This run uses the IHP SG13G2 PDK with a modified .lib file. The gates' delay, capacitance and power values were changed, so the results differ from those of the original IHP SG13G2. The other PDK files (.lef, .gds, wire RC) are unchanged.

==> src/rtl/sadc_sample_fifo.sv <==
// rtl/sadc_sample_fifo.sv - APB-mapped sample FIFO fed by an asynchronous ADC strobe
//
// Purpose: synchronises the ADC sample strobe into the pclk domain, buffers
// captured 12-bit samples in a DEPTH-entry FIFO and exposes control, status
// and a pop-on-read data port over APB, with a level interrupt.
//
// Ports:
//   pclk, presetn              - clock and asynchronous active-low reset
//   psel, penable, pwrite      - APB controls (single-cycle access accepted)
//   paddr[5:2], pwdata[31:0]   - word address and write data
//   prdata[31:0], pready       - read data, always ready
//   fr_sadc_clk, fr_sadc_data  - asynchronous ADC strobe and 12-bit result
//   sadc_int                   - registered level interrupt
//
// Configuration macro: SADC_FIFO_AVG_EN enables 4-sample averaging (CTRL[2]).

module sadc_sample_fifo #(
  parameter int DEPTH = 16
) (
  input  logic        pclk,
  input  logic        presetn,
  input  logic        psel,
  input  logic        penable,
  input  logic        pwrite,
  input  logic [5:2]  paddr,
  input  logic [31:0] pwdata,
  output logic [31:0] prdata,
  output logic        pready,
  input  logic        fr_sadc_clk,
  input  logic [11:0] fr_sadc_data,
  output logic        sadc_int
);

  localparam int AW = $clog2(DEPTH);
  localparam int LW = 7;

  // Strobe and data synchronisers
  logic        s0, s1, s2;
  logic [11:0] d0, d1;
  logic        edge_det;

  always_ff @(posedge pclk or negedge presetn) begin
    if (!presetn) begin
      s0 <= 1'b0;
      s1 <= 1'b0;
      s2 <= 1'b0;
      d0 <= '0;
      d1 <= '0;
    end else begin
      s0 <= fr_sadc_clk;
      s1 <= s0;
      s2 <= s1;
      d0 <= fr_sadc_data;
      d1 <= d0;
    end
  end

  // d1 lines up with s1, so it holds the sample belonging to this edge
  assign edge_det = s1 & ~s2;

  // APB decode
  logic wr_en, rd_en, ctrl_wr, stat_wr, data_rd, flush;

  assign pready  = 1'b1;
  assign wr_en   = psel & penable & pwrite;
  assign rd_en   = psel & penable & ~pwrite;
  assign ctrl_wr = wr_en & (paddr == 4'h0);
  assign stat_wr = wr_en & (paddr == 4'h1);
  assign data_rd = rd_en & (paddr == 4'h2);
  assign flush   = ctrl_wr & pwdata[1];

  // Control register
  logic       en, thr_ie, ovf_ie, avg_en;
  logic [3:0] thresh;

  always_ff @(posedge pclk or negedge presetn) begin
    if (!presetn) begin
      en     <= 1'b0;
      thresh <= '0;
      thr_ie <= 1'b0;
      ovf_ie <= 1'b0;
    end else if (ctrl_wr) begin
      en     <= pwdata[0];
      thresh <= pwdata[7:4];
      thr_ie <= pwdata[8];
      ovf_ie <= pwdata[9];
    end
  end

  logic        cap;
  logic        push_req;
  logic [11:0] push_data;

  assign cap = edge_det & en;

`ifdef SADC_FIFO_AVG_EN
  logic [13:0] acc;
  logic [13:0] sum;
  logic [1:0]  acnt;
  logic        avg_clr;

  always_ff @(posedge pclk or negedge presetn) begin
    if (!presetn)     avg_en <= 1'b0;
    else if (ctrl_wr) avg_en <= pwdata[2];
  end

  // Any change of averaging mode or loss of enable restarts the group of four
  assign avg_clr   = flush | ~en | (ctrl_wr & (pwdata[2] != avg_en));
  assign sum       = acc + {2'b00, d1};
  assign push_req  = cap & (~avg_en | (acnt == 2'd3));
  assign push_data = avg_en ? sum[13:2] : d1;

  always_ff @(posedge pclk or negedge presetn) begin
    if (!presetn) begin
      acc  <= '0;
      acnt <= '0;
    end else if (avg_clr) begin
      acc  <= '0;
      acnt <= '0;
    end else if (cap && avg_en) begin
      if (acnt == 2'd3) begin
        acc  <= '0;
        acnt <= '0;
      end else begin
        acc  <= sum;
        acnt <= acnt + 2'd1;
      end
    end
  end
`else
  assign avg_en    = 1'b0;
  assign push_req  = cap;
  assign push_data = d1;
`endif

  // FIFO storage and pointers
  logic [11:0]   mem [DEPTH];
  logic [AW-1:0] wptr, rptr;
  logic [LW-1:0] level;
  logic          empty, full, pop, push_ok, ovf_set;
  logic          ovf, thr_hit;

  assign empty   = (level == '0);
  assign full    = (level == LW'(DEPTH));
  assign pop     = data_rd & ~empty;
  // A pop in the same cycle frees the slot a full FIFO would otherwise lack
  assign push_ok = push_req & ~flush & (~full | pop);
  assign ovf_set = push_req & ~flush & full & ~pop;
  assign thr_hit = (thresh != 4'd0) & (level >= {3'b000, thresh});

  always_ff @(posedge pclk) begin
    if (push_ok) mem[wptr] <= push_data;
  end

  always_ff @(posedge pclk or negedge presetn) begin
    if (!presetn) begin
      wptr  <= '0;
      rptr  <= '0;
      level <= '0;
    end else if (flush) begin
      wptr  <= '0;
      rptr  <= '0;
      level <= '0;
    end else begin
      if (push_ok) wptr <= wptr + AW'(1);
      if (pop)     rptr <= rptr + AW'(1);
      case ({push_ok, pop})
        2'b10:   level <= level + LW'(1);
        2'b01:   level <= level - LW'(1);
        default: level <= level;
      endcase
    end
  end

  // Overflow flag: hardware set takes priority over the W1C clear
  always_ff @(posedge pclk or negedge presetn) begin
    if (!presetn)                    ovf <= 1'b0;
    else if (ovf_set)                ovf <= 1'b1;
    else if (stat_wr && pwdata[10])  ovf <= 1'b0;
  end

  always_ff @(posedge pclk or negedge presetn) begin
    if (!presetn) sadc_int <= 1'b0;
    else          sadc_int <= (thr_ie & thr_hit) | (ovf_ie & ovf);
  end

  // Read mux
  always_comb begin
    prdata = '0;
    if (presetn && rd_en) begin
      case (paddr)
        4'h0: prdata = {22'b0, ovf_ie, thr_ie, thresh, 1'b0, avg_en, 1'b0, en};
        4'h1: prdata = {20'b0, thr_hit, ovf, full, empty, 1'b0, level};
        4'h2: if (!empty) prdata = {1'b1, 19'b0, mem[rptr]};
        default: prdata = '0;
      endcase
    end
  end

  logic unused_ok;
  assign unused_ok = ^pwdata;

endmodule

==> config.mk <==
export PLATFORM = ihp-sg13g2
export DESIGN_NAME = sadc_sample_fifo
export DESIGN_NICKNAME = d
export VERILOG_FILES = /design/src/rtl/sadc_sample_fifo.sv
export SDC_FILE = /design/constraint.sdc
export NUM_CORES = 1
export LEC_CHECK = 0
export ABC_AREA = 1
export BUFFER_PORTS_ARGS = -buffer_cell sg13g2_buf_2
export CORE_MARGIN = 18
export CORE_UTILIZATION = 60
export CTS_CLUSTER_DIAMETER = 40
export DETAILED_ROUTE_END_ITERATION = 16
export LIB_FILES = /design/modified/sg13g2_stdcell_typ_1p20V_25C.lib
export PLACE_DENSITY = 0.83
export SYNTH_ARGS = -nofsm -noshare
export SYNTH_HDL_FRONTEND = slang
export SYNTH_SLANG_ARGS = --single-unit
==> constraint.sdc <==
create_clock -name pclk -period 3.1 [get_ports pclk]
set_input_delay 0.465 -clock pclk [delete_from_list [all_inputs] [get_ports pclk]]
set_output_delay 0.465 -clock pclk [all_outputs]
set_load 0.01 [all_outputs]
==> ihp-sg13g2_excerpts/config.mk <==
# Excerpt of ihp-sg13g2/config.mk
# A value set with ?= is a default, which the design's own settings replace.
export DONT_USE_CELLS += \
sg13g2_lgcp_1 \
sg13g2_sighold \
sg13g2_slgcp_1 \
sg13g2_dfrbp_2
export IO_PLACER_V ?= Metal2
export IO_PLACER_H ?= Metal3
export MIN_ROUTING_LAYER    ?= Metal2
export MAX_ROUTING_LAYER    ?= Metal5
==> ihp-sg13g2_excerpts/tech.lef <==
# Excerpt of ihp-sg13g2/lef/sg13g2_tech.lef
LAYER Metal2
  TYPE ROUTING ;
  DIRECTION VERTICAL ;
  PITCH 0.48 ;
  WIDTH 0.20 ;
END Metal2
LAYER Metal3
  TYPE ROUTING ;
  DIRECTION HORIZONTAL ;
  PITCH 0.42 ;
  WIDTH 0.20 ;
END Metal3
LAYER Metal4
  TYPE ROUTING ;
  DIRECTION VERTICAL ;
  PITCH 0.48 ;
  WIDTH 0.20 ;
END Metal4
LAYER Metal5
  TYPE ROUTING ;
  DIRECTION HORIZONTAL ;
  PITCH 0.42 ;
  WIDTH 0.20 ;
END Metal5
# Excerpt of ihp-sg13g2/lef/sg13g2_stdcell.lef
SITE CoreSite
  CLASS CORE ;
  SIZE 0.48 BY 3.78 ;
END CoreSite
==> ihp-sg13g2_excerpts/setRC.tcl <==
# Excerpt of ihp-sg13g2/setRC.tcl
# kohm/um and pF/um, for estimates until the routed wires are extracted.
set_layer_rc -layer Metal2 -resistance 2.53519E-03 -capacitance 1.69121E-04
set_layer_rc -layer Metal3 -resistance 1.54329E-03 -capacitance 1.82832E-04
set_layer_rc -layer Metal4 -resistance 6.31424E-04 -capacitance 1.66454E-04
set_layer_rc -layer Metal5 -resistance 6.84051E-04 -capacitance 8.57431E-05
set_wire_rc -signal -resistance 2.07259E-03 -capacitance 1.73072E-04
set_wire_rc -clock -resistance 2.48603E-03 -capacitance 1.44812E-04
==> ihp-sg13g2_excerpts/modified/cells.lib <==
/* modified .lib (not the original values) */
/* Excerpt of the modified library that the flow read. Cells: for some kinds of gate, the type with
   the most instances after synthesis of the first run. It also covers part of the worst setup path
   after synthesis of the first run. Delay tables are given for some arcs of that path, cut to the
   rows and columns near its slews and loads. Of an arc's conditions, only those that set its delay
   on the path are kept. The other tables are samples, cut to their first index points. Other cells,
   attributes and tables are omitted. */
/* /design/modified/sg13g2_stdcell_typ_1p20V_25C.lib (modified) */
library (sg13g2_stdcell_typ_1p20V_25C) {
  delay_model : table_lookup;
  capacitive_load_unit (1,pf);
  leakage_power_unit : "1pW";
  time_unit : "1ns";
  voltage_unit : "1V";
  nom_voltage : 1.2;
  power_lut_template (POWER_7x7ds1) {
    variable_1 : input_transition_time;
    variable_2 : total_output_net_capacitance;
  }
  lu_table_template (TIMING_DELAY_7x7ds1) {
    variable_1 : input_net_transition;
    variable_2 : total_output_net_capacitance;
  }
  power_lut_template (passive_POWER_7x1ds1) {
    variable_1 : input_transition_time;
  }
  cell (sg13g2_a21oi_1) {
    area : 9.072;
    cell_leakage_power : 121.346;
    pin (Y) {
      direction : "output";
      function : "!((A1*A2)+B1)";
      internal_power () {
        related_pin : "B1";
        rise_power (POWER_7x7ds1) {
          index_1 ("0.0186, 0.0966");
          index_2 ("0.001, 0.0234");
          values ( \
            "0.0015213, 0.00182483", \
            "0.00148097, 0.00165601" \
          );
        }
      }
    }
    pin (A1) {
      direction : "input";
      capacitance : 0.00265225;
    }
    pin (A2) {
      direction : "input";
      capacitance : 0.00268355;
    }
    pin (B1) {
      direction : "input";
      capacitance : 0.0025329;
    }
  }
  cell (sg13g2_a221oi_1) {
    area : 14.5152;
    pin (Y) {
      direction : "output";
      function : "!((A1*A2)+(B1*B2)+C1)";
      timing () {
        related_pin : "C1";
        timing_sense : negative_unate;
        timing_type : combinational;
        when : "(!A1 * !A2 * B1 * !B2)";
        cell_rise (TIMING_DELAY_7x7ds1) {
          index_1 ("0.0186, 0.0966");
          index_2 ("0.001, 0.0234");
          values ( \
            "0.0930782, 0.348664", \
            "0.136527, 0.398075" \
          );
        }
      }
    }
    pin (A1) {
      direction : "input";
      capacitance : 0.00261056;
    }
    pin (A2) {
      direction : "input";
      capacitance : 0.00264217;
    }
    pin (B1) {
      direction : "input";
      capacitance : 0.00257359;
    }
    pin (B2) {
      direction : "input";
      capacitance : 0.00265812;
    }
    pin (C1) {
      direction : "input";
      capacitance : 0.00251319;
    }
  }
  cell (sg13g2_and2_1) {
    area : 9.072;
    cell_leakage_power : 184.397;
    pin (X) {
      direction : "output";
      function : "(A*B)";
      timing () {
        related_pin : "A";
        timing_sense : positive_unate;
        timing_type : combinational;
        cell_rise (TIMING_DELAY_7x7ds1) {
          index_1 ("0.0186, 0.0966, 0.174");
          index_2 ("0.001, 0.0234, 0.039");
          values ( \
            "0.0895016, 0.182361, 0.24136", \
            "0.132958, 0.227131, 0.286027", \
            "0.161475, 0.256763, 0.315965" \
          );
        }
      }
    }
    pin (A) {
      direction : "input";
      capacitance : 0.0020849;
    }
    pin (B) {
      direction : "input";
      capacitance : 0.00207962;
    }
  }
  cell (sg13g2_buf_1) {
    area : 7.2576;
    cell_leakage_power : 84.9441;
    pin (X) {
      direction : "output";
      function : "A";
    }
    pin (A) {
      direction : "input";
      capacitance : 0.00242183;
    }
  }
  cell (sg13g2_buf_2) {
    area : 9.072;
    pin (X) {
      direction : "output";
      function : "A";
      timing () {
        related_pin : "A";
        timing_sense : positive_unate;
        timing_type : combinational;
        cell_fall (TIMING_DELAY_7x7ds1) {
          index_1 ("0.0186, 0.0966");
          index_2 ("0.001, 0.0468, 0.078");
          values ( \
            "0.0738677, 0.148307, 0.190824", \
            "0.117768, 0.19378, 0.2364" \
          );
        }
      }
    }
    pin (A) {
      direction : "input";
      capacitance : 0.00280261;
    }
  }
  cell (sg13g2_dfrbpq_1) {
    area : 48.9888;
    cell_leakage_power : 372.677;
    pin (Q) {
      direction : "output";
      function : "IQ";
      timing () {
        related_pin : "CLK";
        timing_sense : non_unate;
        timing_type : rising_edge;
        cell_fall (TIMING_DELAY_7x7ds1) {
          index_1 ("0.0186, 0.0966");
          index_2 ("0.001, 0.0234");
          values ( \
            "0.148114, 0.200753", \
            "0.184218, 0.236979" \
          );
        }
      }
    }
    pin (CLK) {
      direction : "input";
      capacitance : 0.00218805;
      internal_power () {
        rise_power (passive_POWER_7x1ds1) {
          index_1 ("0.0186, 0.0966");
          values ( \
            "0.00983165, 0.00948784" \
          );
        }
      }
    }
    pin (D) {
      direction : "input";
      capacitance : 0.0011215;
    }
    pin (RESET_B) {
      direction : "input";
      capacitance : 0.00401846;
    }
    ff (IQ,IQN) {
      clear : "RESET_B'";
      clocked_on : "CLK";
      next_state : "D";
    }
  }
  cell (sg13g2_inv_1) {
    area : 5.4432;
    cell_leakage_power : 61.1131;
    pin (Y) {
      direction : "output";
      function : "!(A)";
      timing () {
        related_pin : "A";
        timing_sense : negative_unate;
        timing_type : combinational;
        cell_rise (TIMING_DELAY_7x7ds1) {
          index_1 ("0.0186, 0.0966");
          index_2 ("0.001, 0.0234");
          values ( \
            "0.0189195, 0.0781051", \
            "0.0366467, 0.117189" \
          );
        }
      }
    }
    pin (A) {
      direction : "input";
      capacitance : 0.00286745;
    }
  }
  cell (sg13g2_mux2_1) {
    area : 18.144;
    cell_leakage_power : 155.194;
    pin (X) {
      direction : "output";
      function : "(!S*A0)+(S*A1)";
      timing () {
        related_pin : "A0";
        timing_sense : positive_unate;
        timing_type : combinational;
        cell_rise (TIMING_DELAY_7x7ds1) {
          index_1 ("0.0186, 0.0966, 0.174");
          index_2 ("0.001, 0.0234");
          values ( \
            "0.0769849, 0.1458", \
            "0.111591, 0.18073", \
            "0.13514, 0.20515" \
          );
        }
      }
    }
    pin (A0) {
      direction : "input";
      capacitance : 0.0025303;
    }
    pin (A1) {
      direction : "input";
      capacitance : 0.002625;
    }
    pin (S) {
      direction : "input";
      capacitance : 0.00459578;
    }
  }
  cell (sg13g2_nand2_1) {
    area : 7.2576;
    cell_leakage_power : 66.6214;
    pin (Y) {
      direction : "output";
      function : "!(A*B)";
      timing () {
        related_pin : "A";
        timing_sense : negative_unate;
        timing_type : combinational;
        cell_rise (TIMING_DELAY_7x7ds1) {
          index_1 ("0.0186, 0.0966");
          index_2 ("0.001, 0.0234, 0.039");
          values ( \
            "0.0274888, 0.105101, 0.157416", \
            "0.0528838, 0.156711, 0.210892" \
          );
        }
      }
    }
    pin (A) {
      direction : "input";
      capacitance : 0.00285707;
    }
    pin (B) {
      direction : "input";
      capacitance : 0.00294834;
    }
  }
  cell (sg13g2_nor2_1) {
    area : 7.2576;
    cell_leakage_power : 88.7281;
    pin (Y) {
      direction : "output";
      function : "!(A+B)";
      timing () {
        related_pin : "B";
        timing_sense : negative_unate;
        timing_type : combinational;
        cell_fall (TIMING_DELAY_7x7ds1) {
          index_1 ("0.0186, 0.0966, 0.174");
          index_2 ("0.001, 0.0234, 0.039");
          values ( \
            "0.0208418, 0.0700536, 0.1028", \
            "0.0410367, 0.113792, 0.149331", \
            "0.0518164, 0.146449, 0.188279" \
          );
        }
      }
      internal_power () {
        related_pin : "B";
        rise_power (POWER_7x7ds1) {
          index_1 ("0.0186, 0.0966");
          index_2 ("0.001, 0.0234, 0.039");
          values ( \
            "0.00251203, 0.00298187, 0.00298469", \
            "0.00241821, 0.00269703, 0.00273697" \
          );
        }
      }
    }
    pin (A) {
      direction : "input";
      capacitance : 0.00273661;
    }
    pin (B) {
      direction : "input";
      capacitance : 0.00262715;
    }
  }
  cell (sg13g2_nor2_2) {
    area : 10.8864;
    pin (Y) {
      direction : "output";
      function : "!(A+B)";
      timing () {
        related_pin : "B";
        timing_sense : negative_unate;
        timing_type : combinational;
        cell_fall (TIMING_DELAY_7x7ds1) {
          index_1 ("0.0186, 0.0966");
          index_2 ("0.001, 0.0234");
          values ( \
            "0.0187692, 0.0452299", \
            "0.0367016, 0.0826973" \
          );
        }
      }
    }
    pin (A) {
      direction : "input";
      capacitance : 0.00522299;
    }
    pin (B) {
      direction : "input";
      capacitance : 0.00504389;
    }
  }
  cell (sg13g2_o21ai_1) {
    area : 9.072;
    cell_leakage_power : 87.3816;
    pin (Y) {
      direction : "output";
      function : "!((A1+A2)*B1)";
      timing () {
        related_pin : "A1";
        timing_sense : negative_unate;
        timing_type : combinational;
        cell_rise (TIMING_DELAY_7x7ds1) {
          index_1 ("0.0186, 0.0966, 0.174");
          index_2 ("0.001, 0.0234, 0.039");
          values ( \
            "0.078873, 0.26388, 0.390561", \
            "0.112511, 0.302118, 0.429133", \
            "0.134383, 0.334843, 0.462323" \
          );
        }
      }
    }
    pin (A1) {
      direction : "input";
      capacitance : 0.00293325;
    }
    pin (A2) {
      direction : "input";
      capacitance : 0.00290632;
    }
    pin (B1) {
      direction : "input";
      capacitance : 0.00279238;
    }
  }
  cell (sg13g2_or3_1) {
    area : 12.7008;
    cell_leakage_power : 121.923;
    pin (X) {
      direction : "output";
      function : "(A+B+C)";
      timing () {
        related_pin : "A";
        timing_sense : positive_unate;
        timing_type : combinational;
        cell_rise (TIMING_DELAY_7x7ds1) {
          index_1 ("0.0186, 0.0966");
          index_2 ("0.001, 0.0234");
          values ( \
            "0.0994169, 0.203583", \
            "0.162381, 0.267155" \
          );
        }
      }
    }
    pin (A) {
      direction : "input";
      capacitance : 0.00262017;
    }
    pin (B) {
      direction : "input";
      capacitance : 0.00255291;
    }
    pin (C) {
      direction : "input";
      capacitance : 0.00242711;
    }
  }
  cell (sg13g2_tiehi) {
    area : 7.2576;
    cell_leakage_power : 44.7109;
    pin (L_HI) {
      direction : "output";
      function : "1";
    }
  }
  cell (sg13g2_xnor2_1) {
    area : 14.5152;
    cell_leakage_power : 262.935;
    pin (Y) {
      direction : "output";
      function : "!(A^B)";
      timing () {
        related_pin : "A";
        timing_sense : non_unate;
        timing_type : combinational;
        cell_rise (TIMING_DELAY_7x7ds1) {
          index_1 ("0.0186, 0.0966, 0.174");
          index_2 ("0.001, 0.0234");
          values ( \
            "0.0549401, 0.188279", \
            "0.0827572, 0.220769", \
            "0.100038, 0.248831" \
          );
        }
      }
    }
    pin (A) {
      direction : "input";
      capacitance : 0.00489096;
    }
    pin (B) {
      direction : "input";
      capacitance : 0.00442683;
    }
  }
}
# results with the modified .lib
# The excerpt's cells in the synthesized netlist of the first run
# lib_cell n area_um2
set synth_cell_usage {}
lappend synth_cell_usage {dfrbpq_1 243 11904.3}
lappend synth_cell_usage {nor2_1 209 1516.8}
lappend synth_cell_usage {a21oi_1 181 1642.0}
lappend synth_cell_usage {inv_1 143 778.4}
lappend synth_cell_usage {o21ai_1 102 925.3}
lappend synth_cell_usage {nand2_1 86 624.2}
lappend synth_cell_usage {buf_1 61 442.7}
lappend synth_cell_usage {buf_2 28 254.0}
lappend synth_cell_usage {nor2_2 23 250.4}
lappend synth_cell_usage {a221oi_1 15 217.7}
lappend synth_cell_usage {mux2_1 9 163.3}
lappend synth_cell_usage {xnor2_1 4 58.1}
lappend synth_cell_usage {or3_1 3 38.1}
lappend synth_cell_usage {and2_1 2 18.1}
lappend synth_cell_usage {tiehi 1 7.3}
lappend synth_cell_usage {{types not in the excerpt (18)} 212 2230.8}
lappend synth_cell_usage {total 1322 21071.5}

# Cell delays on the worst setup path before layout of the first run
# Ideal clock, no wire load.
dict set report synth_launch {
  kind {register -> output}
  launch_clock_arrival_ns 0.0000
}
# lib_cell arc edge_in_out input_transition_ns fanout load_pF arc_delay_ns
set synth_path_arcs {}
lappend synth_path_arcs {dfrbpq_1 {CLK to Q} {rise to fall} 0.0000 1 0.0028 0.1436}
lappend synth_path_arcs {buf_2 {A to X} {fall to fall} 0.0188 6 0.0158 0.0981}
lappend synth_path_arcs {inv_1 {A to Y} {fall to rise} 0.0450 7 0.0182 0.0759}
lappend synth_path_arcs {nor2_1 {B to Y} {rise to fall} 0.0774 1 0.0028 0.0413}
lappend synth_path_arcs {buf_2 {A to X} {fall to fall} 0.0268 9 0.0238 0.1156}
lappend synth_path_arcs {inv_1 {A to Y} {fall to rise} 0.0591 2 0.0068 0.0464}
lappend synth_path_arcs {buf_4 {A to X} {rise to rise} 0.0398 10 0.0313 0.1295}
lappend synth_path_arcs {nor2_2 {B to Y} {rise to fall} 0.0587 7 0.0193 0.0579}
lappend synth_path_arcs {inv_1 {A to Y} {fall to rise} 0.0442 5 0.0138 0.0627}
lappend synth_path_arcs {nor2_1 {B to Y} {rise to fall} 0.0619 1 0.0024 0.0361}
lappend synth_path_arcs {a221oi_1 {C1 to Y} {fall to rise} 0.0228 1 0.0026 0.1140}
lappend synth_path_arcs {a21oi_1 {A1 to Y} {rise to fall} 0.1581 1 0.0025 0.1401}
lappend synth_path_arcs {nor3_1 {C to Y} {fall to rise} 0.0919 1 0.0027 0.0892}
lappend synth_path_arcs {nor2_1 {B to Y} {rise to fall} 0.0805 1 0.0027 0.0420}
lappend synth_path_arcs {a21oi_1 {A1 to Y} {fall to rise} 0.0357 1 0.0100 0.1623}
dict set report synth_path_end {
  arrival_time_ns 1.3546
  required_ns 2.6350
  slack_ns 1.2804
}

# results with the modified .lib
==> results of run 1 <==
## registers in the layout, indices dropped and copies added, names as in the netlist
register	flops
ovf	1
wptr	4
thr_ie	1
thresh	4
d0	12
d1	12
s0	1
ovf_ie	1
s1	1
mem	192
rptr	4
level	7
en	1
s2	1
sadc_int	1
## cell usage after synthesis
cell type,n
tielo,1
tiehi,1
and2_1,2
nor4_2,1
inv_2,2
a221oi_1,15
xnor2_1,4
nor3_1,74
nor2_2,23
buf_8,9
buf_4,2
nand2b_1,3
or3_1,3
nor2_1,209
nor2b_1,60
inv_4,1
nor3_2,4
o21ai_1,102
inv_1,143
nor4_1,4
buf_16,1
dfrbpq_1,243
a22oi_1,25
a21o_1,2
mux2_1,9
nand2b_2,1
buf_1,61
nand2_1,86
nand3_1,9
a21oi_1,181
buf_2,28
nand2_2,11
nor2b_2,2
## worst max-delay path, stage by stage (launching register included)
cell      delay [ps]
dfrbpq_1         320
buf_2            240
buf_1            210
nand2_1           90
o21ai_1           70
a21oi_1          150
a221oi_1         280
a21oi_1          280
o21ai_1          230
buf_2            170
## final cells by class
cell class,count,share of cell area [%]
repair buffers,157,4.818
multi-input cells,830,28.88
clock inverters,14,0.4399
flip-flops and latches,243,46.55
inverters,146,3.150
tie cells,212,6.017
clock buffers,70,10.15
## report_power, final
group | switching [mW] | internal [mW]
combinational | 0.685 | 0.396
sequential | 0.176 | 4.21
clock | 1.09 | 2.55
total | 1.95 | 7.16
## worst paths after layout
kind	to	slack, ps	cells past startpoint
max	prdata[2]	180	9
min	d0[2]	150	1
max reg2reg	mem[9][2]	810	16
min reg2reg	d1[2]	180	0
max in group asynchronous	d1[9]	1970	4
min in group asynchronous	d1[4]	310	1
## cell families after synthesis
group / share of synthesized area [%]
simple gates: 19.28
compound gates: 14.63
buf+inv: 8.482
flops: 56.49
mux: 0.7750
xor+xnor: 0.2755
other cells: 0.06889
## layer usage
| metal | share of wire (%) | up-vias | track usage, % |
|---|---|---|---|
| Metal5 | 0.28 | - | 0 |
| Metal1 | - | 4936 | - |
| Metal3 | 41 | 464 | 17.17 |
| Metal2 | 51 | 4517 | 29.88 |
| Metal4 | 7.7 | 28 | 1.148 |
## per-stage QoR
step	power, mW	utilization (%)	setup WS (ps)	instance area, um^2
2_1_floorplan	5.078	-	1280	22600
3_3_place_gp	5.377	66.04	543.7	22840
3_5_place_dp	5.427	66.04	548.2	22840
4_1_cts	9.069	73.87	48.43	25550
5_1_grt	9.374	73.94	18.90	25570
6_report	9.113	73.94	178.0	25570
## timing repair
action,in CTS,in global routing
setup endpoints to repair,0,4
hold endpoints to repair,0,0
gates resized for setup,0,6
==> flow_summary.toml, run 1 <==
[status]
status = "complete, no violations"

[power_and_ir_drop]
p_leak_nw = 600.0
ir_drop_v = 0.005803
powerDensity_nw_per_um2 = 356.4

[clocking]
cts_setup_buffers = 0
postCtsHoldBufs = 0
cts_sinks = 243
cts-htree-levels = 3
clk_path_buf_depth = 3
numCtsBuffers = 50
clk_pin_slew_ps = 30
insertion_delay_ps = 410
clock-root-buffer = "buf_8"
cts_tree = "built"

[finish]
final_common_cell = "dfrbpq_1"
fill_cells = 1382
nets = 1694
regArea_um2 = 11900
antenna_cells = 0
syn_to_final_growth_pct = 21.35
drive_above_1_share_pct = 10.71
multiInputGateArea_um2 = 7385
stdcell_count = 1672
final_cell_mix = "dfrbpq_1 (243), nor2_1 (209), tiehi (193)"

[setup_path]
endpoint_kind = "output port"
start_kind = "flip-flop"
crit_type = "reg -> out"
critPathMaxFanout = 8
arrival_ps = 2460
r2r_start = "level[5]"
crit_start = "rptr[2]"
cp.required_ps = 2630

[detailed_routing]
routedWlPerCell_um = 26.73
routed-wl-metal3_um = 18210
wl_metal2_um = 22900
drcViolationCount = 0
vias = 9945
dr_wl_metal4_um = 3450
first_pass_iters = 5
drt_iter0_markers = 749
vias_per_cell = 5.948
detail-route-antenna-nets = 0
totalWireLength_um = 44690

[floorplanning]
start_util_pct = 60.93
chipWidth_um = 223.4
io_pins = 88
die_h_um = 223.4
coreArea_um2 = 34580
taps = 0
die_area_um2 = 49910
fp-row-count = 49

[sta]
tightestPinTransition_ps = 398.6
rsz0062_at_grt = "no"
fmax_mhz = 342.2
period_share_pct = 94.26
slew_headroom_pct = 84.10
fin_crit_ps = 2922
whs_ps = 151.9
tns_ps = 0
setup_viol = 0
slew_viol_final = 0
final_hold_viol_count = 0
drv_fanout = 0
skew_ps = 11.74

[synthesis]
yosysSeqAreaShare_pct = 56.49
synth_top_area_share_pct = 56.49
yosysTopAreaCell = "dfrbpq_1"
synthTopCellsByArea = "dfrbpq_1 (56%), a21oi_1 (7.8%), nor2_1 (7.2%)"
syn_area_per_cell_um2 = 15.94
synth_cells = 1322
mappedNetlistArea_um2 = 21070
yosys_warnings = 1
synth_seq_cells = 243
ys_types = 33

[place]
place.gp.congestion = 0.4743
portBuffers = 44
place_inst = 1588
dp_hpwl_um = 31490

[global_route]
grt_pass1_wl_um = 68110
grt_pass1_vias = 9692
gr-usage-all-layers_pct = 11.66
grt_overflow = 0
antenna_found_initial = 0
grt_max_degree = 9

[worst_hold_path]
hold_path_class = "in -> reg"
hp-start = "fr_sadc_data[2]"

[flow_run]
maxCapViolations = 0
Power figures use the tool's default switching activity.
==> run 2: changes to the inputs <==
Settings changed: CORE_UTILIZATION 60 to 45, PLACE_DENSITY 0.83 to unset.
# results with the modified .lib
==> flow_summary.toml, run 2 (synthesized netlist as in run 1, its figures left out) <==
[worst_hold_path]
hold_path_class = "in -> reg"
hold_path_depth = 1
whs_endpoint = "d0[0]"
hp-start = "fr_sadc_data[0]"

[clocking]
cts_tree = "built"
insertion_delay_ps = 430
clock-root-buffer = "buf_8"
numCtsBuffers = 59
cts-htree-levels = 3
clk_pin_slew_ps = 30
postCtsHoldBufs = 0
clk_path_buf_depth = 3
cts_sinks = 243

[finish]
final_common_cell = "dfrbpq_1"
regMostFlops = "mem"
antenna_cells = 0
final_cell_mix = "dfrbpq_1 (243), nor2_1 (209), tiehi (193)"
fin_util_pct = 56.20
syn_to_final_growth_pct = 24.12
stdcell_count = 1696
drive_above_1_share_pct = 11.44
largest_reg_flops = 192
top_regs = "mem: 192 flops, d0: 12 flops, d1: 12 flops"
fill_cells = 2481
nets = 1710
design_area_um2 = 26150

[setup_path]
r2r_start = "level[2]"
critPathMaxFanout = 8
crit_buf_inv = 5
timing.rr.end = "mem[7][0]"
arrival_ps = 2380
cpPeakStageDelay_ps = 320
crit_type = "reg -> out"
reg2regPathDepth = 18
endpoint_kind = "output port"
cpMaxStageDelayCell = "dfrbpq_1"
path_cells = "inv_2 -> buf_1 -> buf_1 -> buf_2 -> a21oi_1 -> a22oi_1 -> a22oi_1 -> a21oi_2 -> o21ai_1 -> buf_2"
r2r_setup_slack_ps = 920
start_kind = "flip-flop"
path_delay_family = "buffers and inverters"
cp.required_ps = 2630

[global_route]
gr-usage-all-layers_pct = 8.777
antenna_found_initial = 0
grt_overflow = 0
grt_pass1_vias = 9341
grt_pass1_wl_um = 65300
grt_max_degree = 9

[place]
placed_area_um2 = 22890
place_inst = 1595
place.gp.congestion = 0.4839
portBuffers = 44
dp_hpwl_um = 32480

[sta]
fin_crit_ps = 2850
tns_ps = 0
final_hold_viol_count = 0
slew_headroom_pct = 84.24
setup_viol = 0
fmax_mhz = 350.9
drv_fanout = 0
rsz0062_at_grt = "no"
skew_ps = 8.119
slew_viol_final = 0
tightestPinTransition_ps = 395.2
period_share_pct = 91.93

[floorplanning]
chipWidth_um = 252.4
die_h_um = 252.4
io_pins = 88
coreArea_um2 = 46540
die_area_um2 = 63700
fp-row-count = 57
taps = 0
start_util_pct = 45.28

[power_and_ir_drop]
p_int_mw = 7.666
p_leak_nw = 1129
ir_drop_v = 0.005042
p_total_mw = 9.669
p_sw_mw = 2.001
clock_power_share_pct = 43.7
powerDensity_nw_per_um2 = 369.7
p_seq_share_pct = 45.3
p_sw_share_pct = 20.70
power.share.combinational_pct = 11.0

[detailed_routing]
vias = 9489
totalWireLength_um = 42810
routedWlPerCell_um = 25.24
first_pass_iters = 5
drt_iter0_markers = 536
vias_per_cell = 5.595
drcViolationCount = 0
detail-route-antenna-nets = 0

[flow_run]
maxCapViolations = 0

[status]
status = "complete, no violations"
[run 2: changes by cell type in the layout (fill, tap and decap cells not counted), sizes merged]
cell	delta
inv	-7
buf	+31
[run 2: worst max path at each step]
stage	cells after the start	start	end	slack, ps
2_1_floorplan	14	rptr[0]	prdata[9]	1280
3_3_place_gp	11	rptr[2]	prdata[0]	490
3_5_place_dp	11	rptr[2]	prdata[0]	510
4_1_cts	11	rptr[2]	prdata[0]	30
5_1_grt	9	rptr[2]	prdata[9]	8
6_report	10	rptr[2]	prdata[1]	250
[run 2: final cells by class]
cell class              instances  area, um^2  share of cell area (%)
repair buffers                164        1283                   4.905
clock inverters                 7       50.80                  0.1942
multi-input cells             830        7415                   28.35
clock buffers                  94        3157                   12.07
tie cells                     212        1539                   5.883
inverters                     146       805.6                   3.080
flip-flops and latches        243       11900                   45.52
[run 2: metal layers]
| metal | wire length (um) | global-route usage (%) | vias to the layer above |
|---|---|---|---|
| Metal1 | - | - | 4988 |
| Metal5 | 17 | 0 | - |
| Metal4 | 1381 | 0 | 2 |
| Metal3 | 18720 | 13.83 | 199 |
| Metal2 | 22690 | 22.17 | 4300 |
[run 2: per-stage QoR]
stage                     hold slack, ps  worst slack, ps
after global routing               88.69            7.872
final                              136.8            250.1
after global placement             175.3            493.3
after floorplan                    175.1             1280
after detailed placement           175.7            514.5
after CTS                          106.6            34.30
[run 2: repair_timing]
action                                  4_1_cts  5_1_grt
setup buffers                                 0        0
endpoints found under the setup margin        0       11
resized for setup                             0       12
hold endpoints to repair                      0        0
[run 2: power groups by stage]
stage	logic, mW	clock network (mW)	registers, mW
floorplan	0.739	0	4.34
global placement	1.01	0	4.41
detailed placement	1.03	0	4.42
CTS	1.04	4.25	4.39
global route	1.20	4.39	4.42
finish	1.06	4.22	4.38
==> run 3: changes to the inputs <==
Settings changed: PLACE_DENSITY_LB_ADDON set to 0.2.
# results with the modified .lib
==> flow_summary.toml, run 3 (synthesized netlist as in run 1, its figures left out) <==
[status]
status = "complete, no violations"

[sta]
tightestPinTransition_ps = 368.5
slew_headroom_pct = 85.30
rsz0062_at_grt = "no"
period_share_pct = 91.96
slew_viol_final = 0
setup_ws_ps = 249.2
whs_ps = 132.2
drv_fanout = 0
fin_crit_ps = 2851
skew_ps = 10.99
tns_ps = 0
fmax_mhz = 350.8
setup_viol = 0
final_hold_viol_count = 0

[clocking]
cts-resized-gates = 0
clk_path_buf_depth = 3
postCtsHoldBufs = 0
insertion_delay_ps = 430
clk_pin_slew_ps = 30
cts-htree-levels = 3
clock-root-buffer = "buf_8"
numCtsBuffers = 58
cts_sinks = 243
cts_tree = "built"
cts_setup_buffers = 0

[finish]
fill_cells = 2519
syn_to_final_growth_pct = 23.39
design_area_um2 = 26000
nets = 1704
regMostFlops = "mem"
top_regs = "mem: 192 flops, d0: 12 flops, d1: 12 flops"
antenna_cells = 0
largest_reg_flops = 192
drive_above_1_share_pct = 11.20
final_common_cell = "dfrbpq_1"
final_cell_mix = "dfrbpq_1 (242), nor2_1 (209), tiehi (193)"
stdcell_count = 1687
fin_util_pct = 55.87

[setup_path]
cp.required_ps = 2630
start_kind = "flip-flop"
endpoint_kind = "output port"
cpMaxStageDelayCell = "buf_2"
cpPeakStageDelay_ps = 260
path_depth = 11
crit_buf_inv = 4
critPathMaxFanout = 8
path_cells = "inv_1 -> nor2_1 -> inv_1 -> buf_2 -> nor3_1 -> nor3_1 -> a21oi_1 -> nor3_1 -> nor2_1 -> a21oi_1 -> buf_2"
crit_type = "reg -> out"
path_delay_family = "buffers and inverters"
arrival_ps = 2390
reg2regPathDepth = 16
path_common_cell = "nor3_1"

[global_route]
antenna_found_initial = 0
grt_pass1_vias = 9452
grt_max_degree = 9
grt_overflow = 0
gr-usage-all-layers_pct = 8.734
grt_pass1_wl_um = 65310

[worst_hold_path]
hold_path_class = "in -> reg"
hold_path_depth = 1

[floorplanning]
coreArea_um2 = 46540
fp-row-count = 57
start_util_pct = 45.28
chipWidth_um = 252.4
taps = 0
die_area_um2 = 63700
die_h_um = 252.4
io_pins = 88

[detailed_routing]
totalWireLength_um = 42410
detail-route-antenna-nets = 0
drcViolationCount = 0
drt_iter0_markers = 472
routedWlPerCell_um = 25.14
dr_wl_metal4_um = 1183
vias_per_cell = 5.538
routed-wl-metal3_um = 18610
vias = 9342
wl_metal2_um = 22600
first_pass_iters = 5

[place]
portBuffers = 44
dp_hpwl_um = 32110
placed_area_um2 = 22860
place.gp.congestion = 0.4775
place_inst = 1590
place_ws_ps = 595.8

[power_and_ir_drop]
p_leak_nw = 1128
powerDensity_nw_per_um2 = 366.2
p_total_mw = 9.521
ir_drop_v = 0.006649

[flow_run]
maxCapViolations = 0
run 3: final cells by class:
type,count,area (um^2),area share [%]
Clock inverter,11,97.98,0.3768
Clock buffer,86,3019,11.61
Timing Repair Buffer,159,1248,4.801
Tie cell,212,1539,5.917
Multi-Input combinational cell,830,7388,28.41
Sequential cell,243,11910,45.79
Inverter,146,803.8,3.091
run 3: per-layer routing:
metal / GRT usage [%] / share of wire (%) / vias up
Metal4: 0 / 2.8 / 2
Metal3: 13.83 / 44 / 157
Metal5: 0 / 0.031 / -
Metal1: - / - / 4971
Metal2: 21.98 / 53 / 4212
run 3: final timing paths:
check	start	slack [ps]	to
max in group asynchronous	presetn	1710	level[6]
min in group asynchronous	presetn	310	d1[0]
setup / recovery	rptr[1]	250	prdata[9]
hold reg to reg	d0[9]	180	d1[9]
setup reg to reg	level[5]	870	mem[3][8]
hold / removal	fr_sadc_data[11]	130	d0[11]
run 3: power by group:
part / switching, mW / internal, mW / total [mW]
logic: 0.631 / 0.398 / 1.03
clock network: 1.17 / 2.94 / 4.11
registers: 0.166 / 4.21 / 4.38
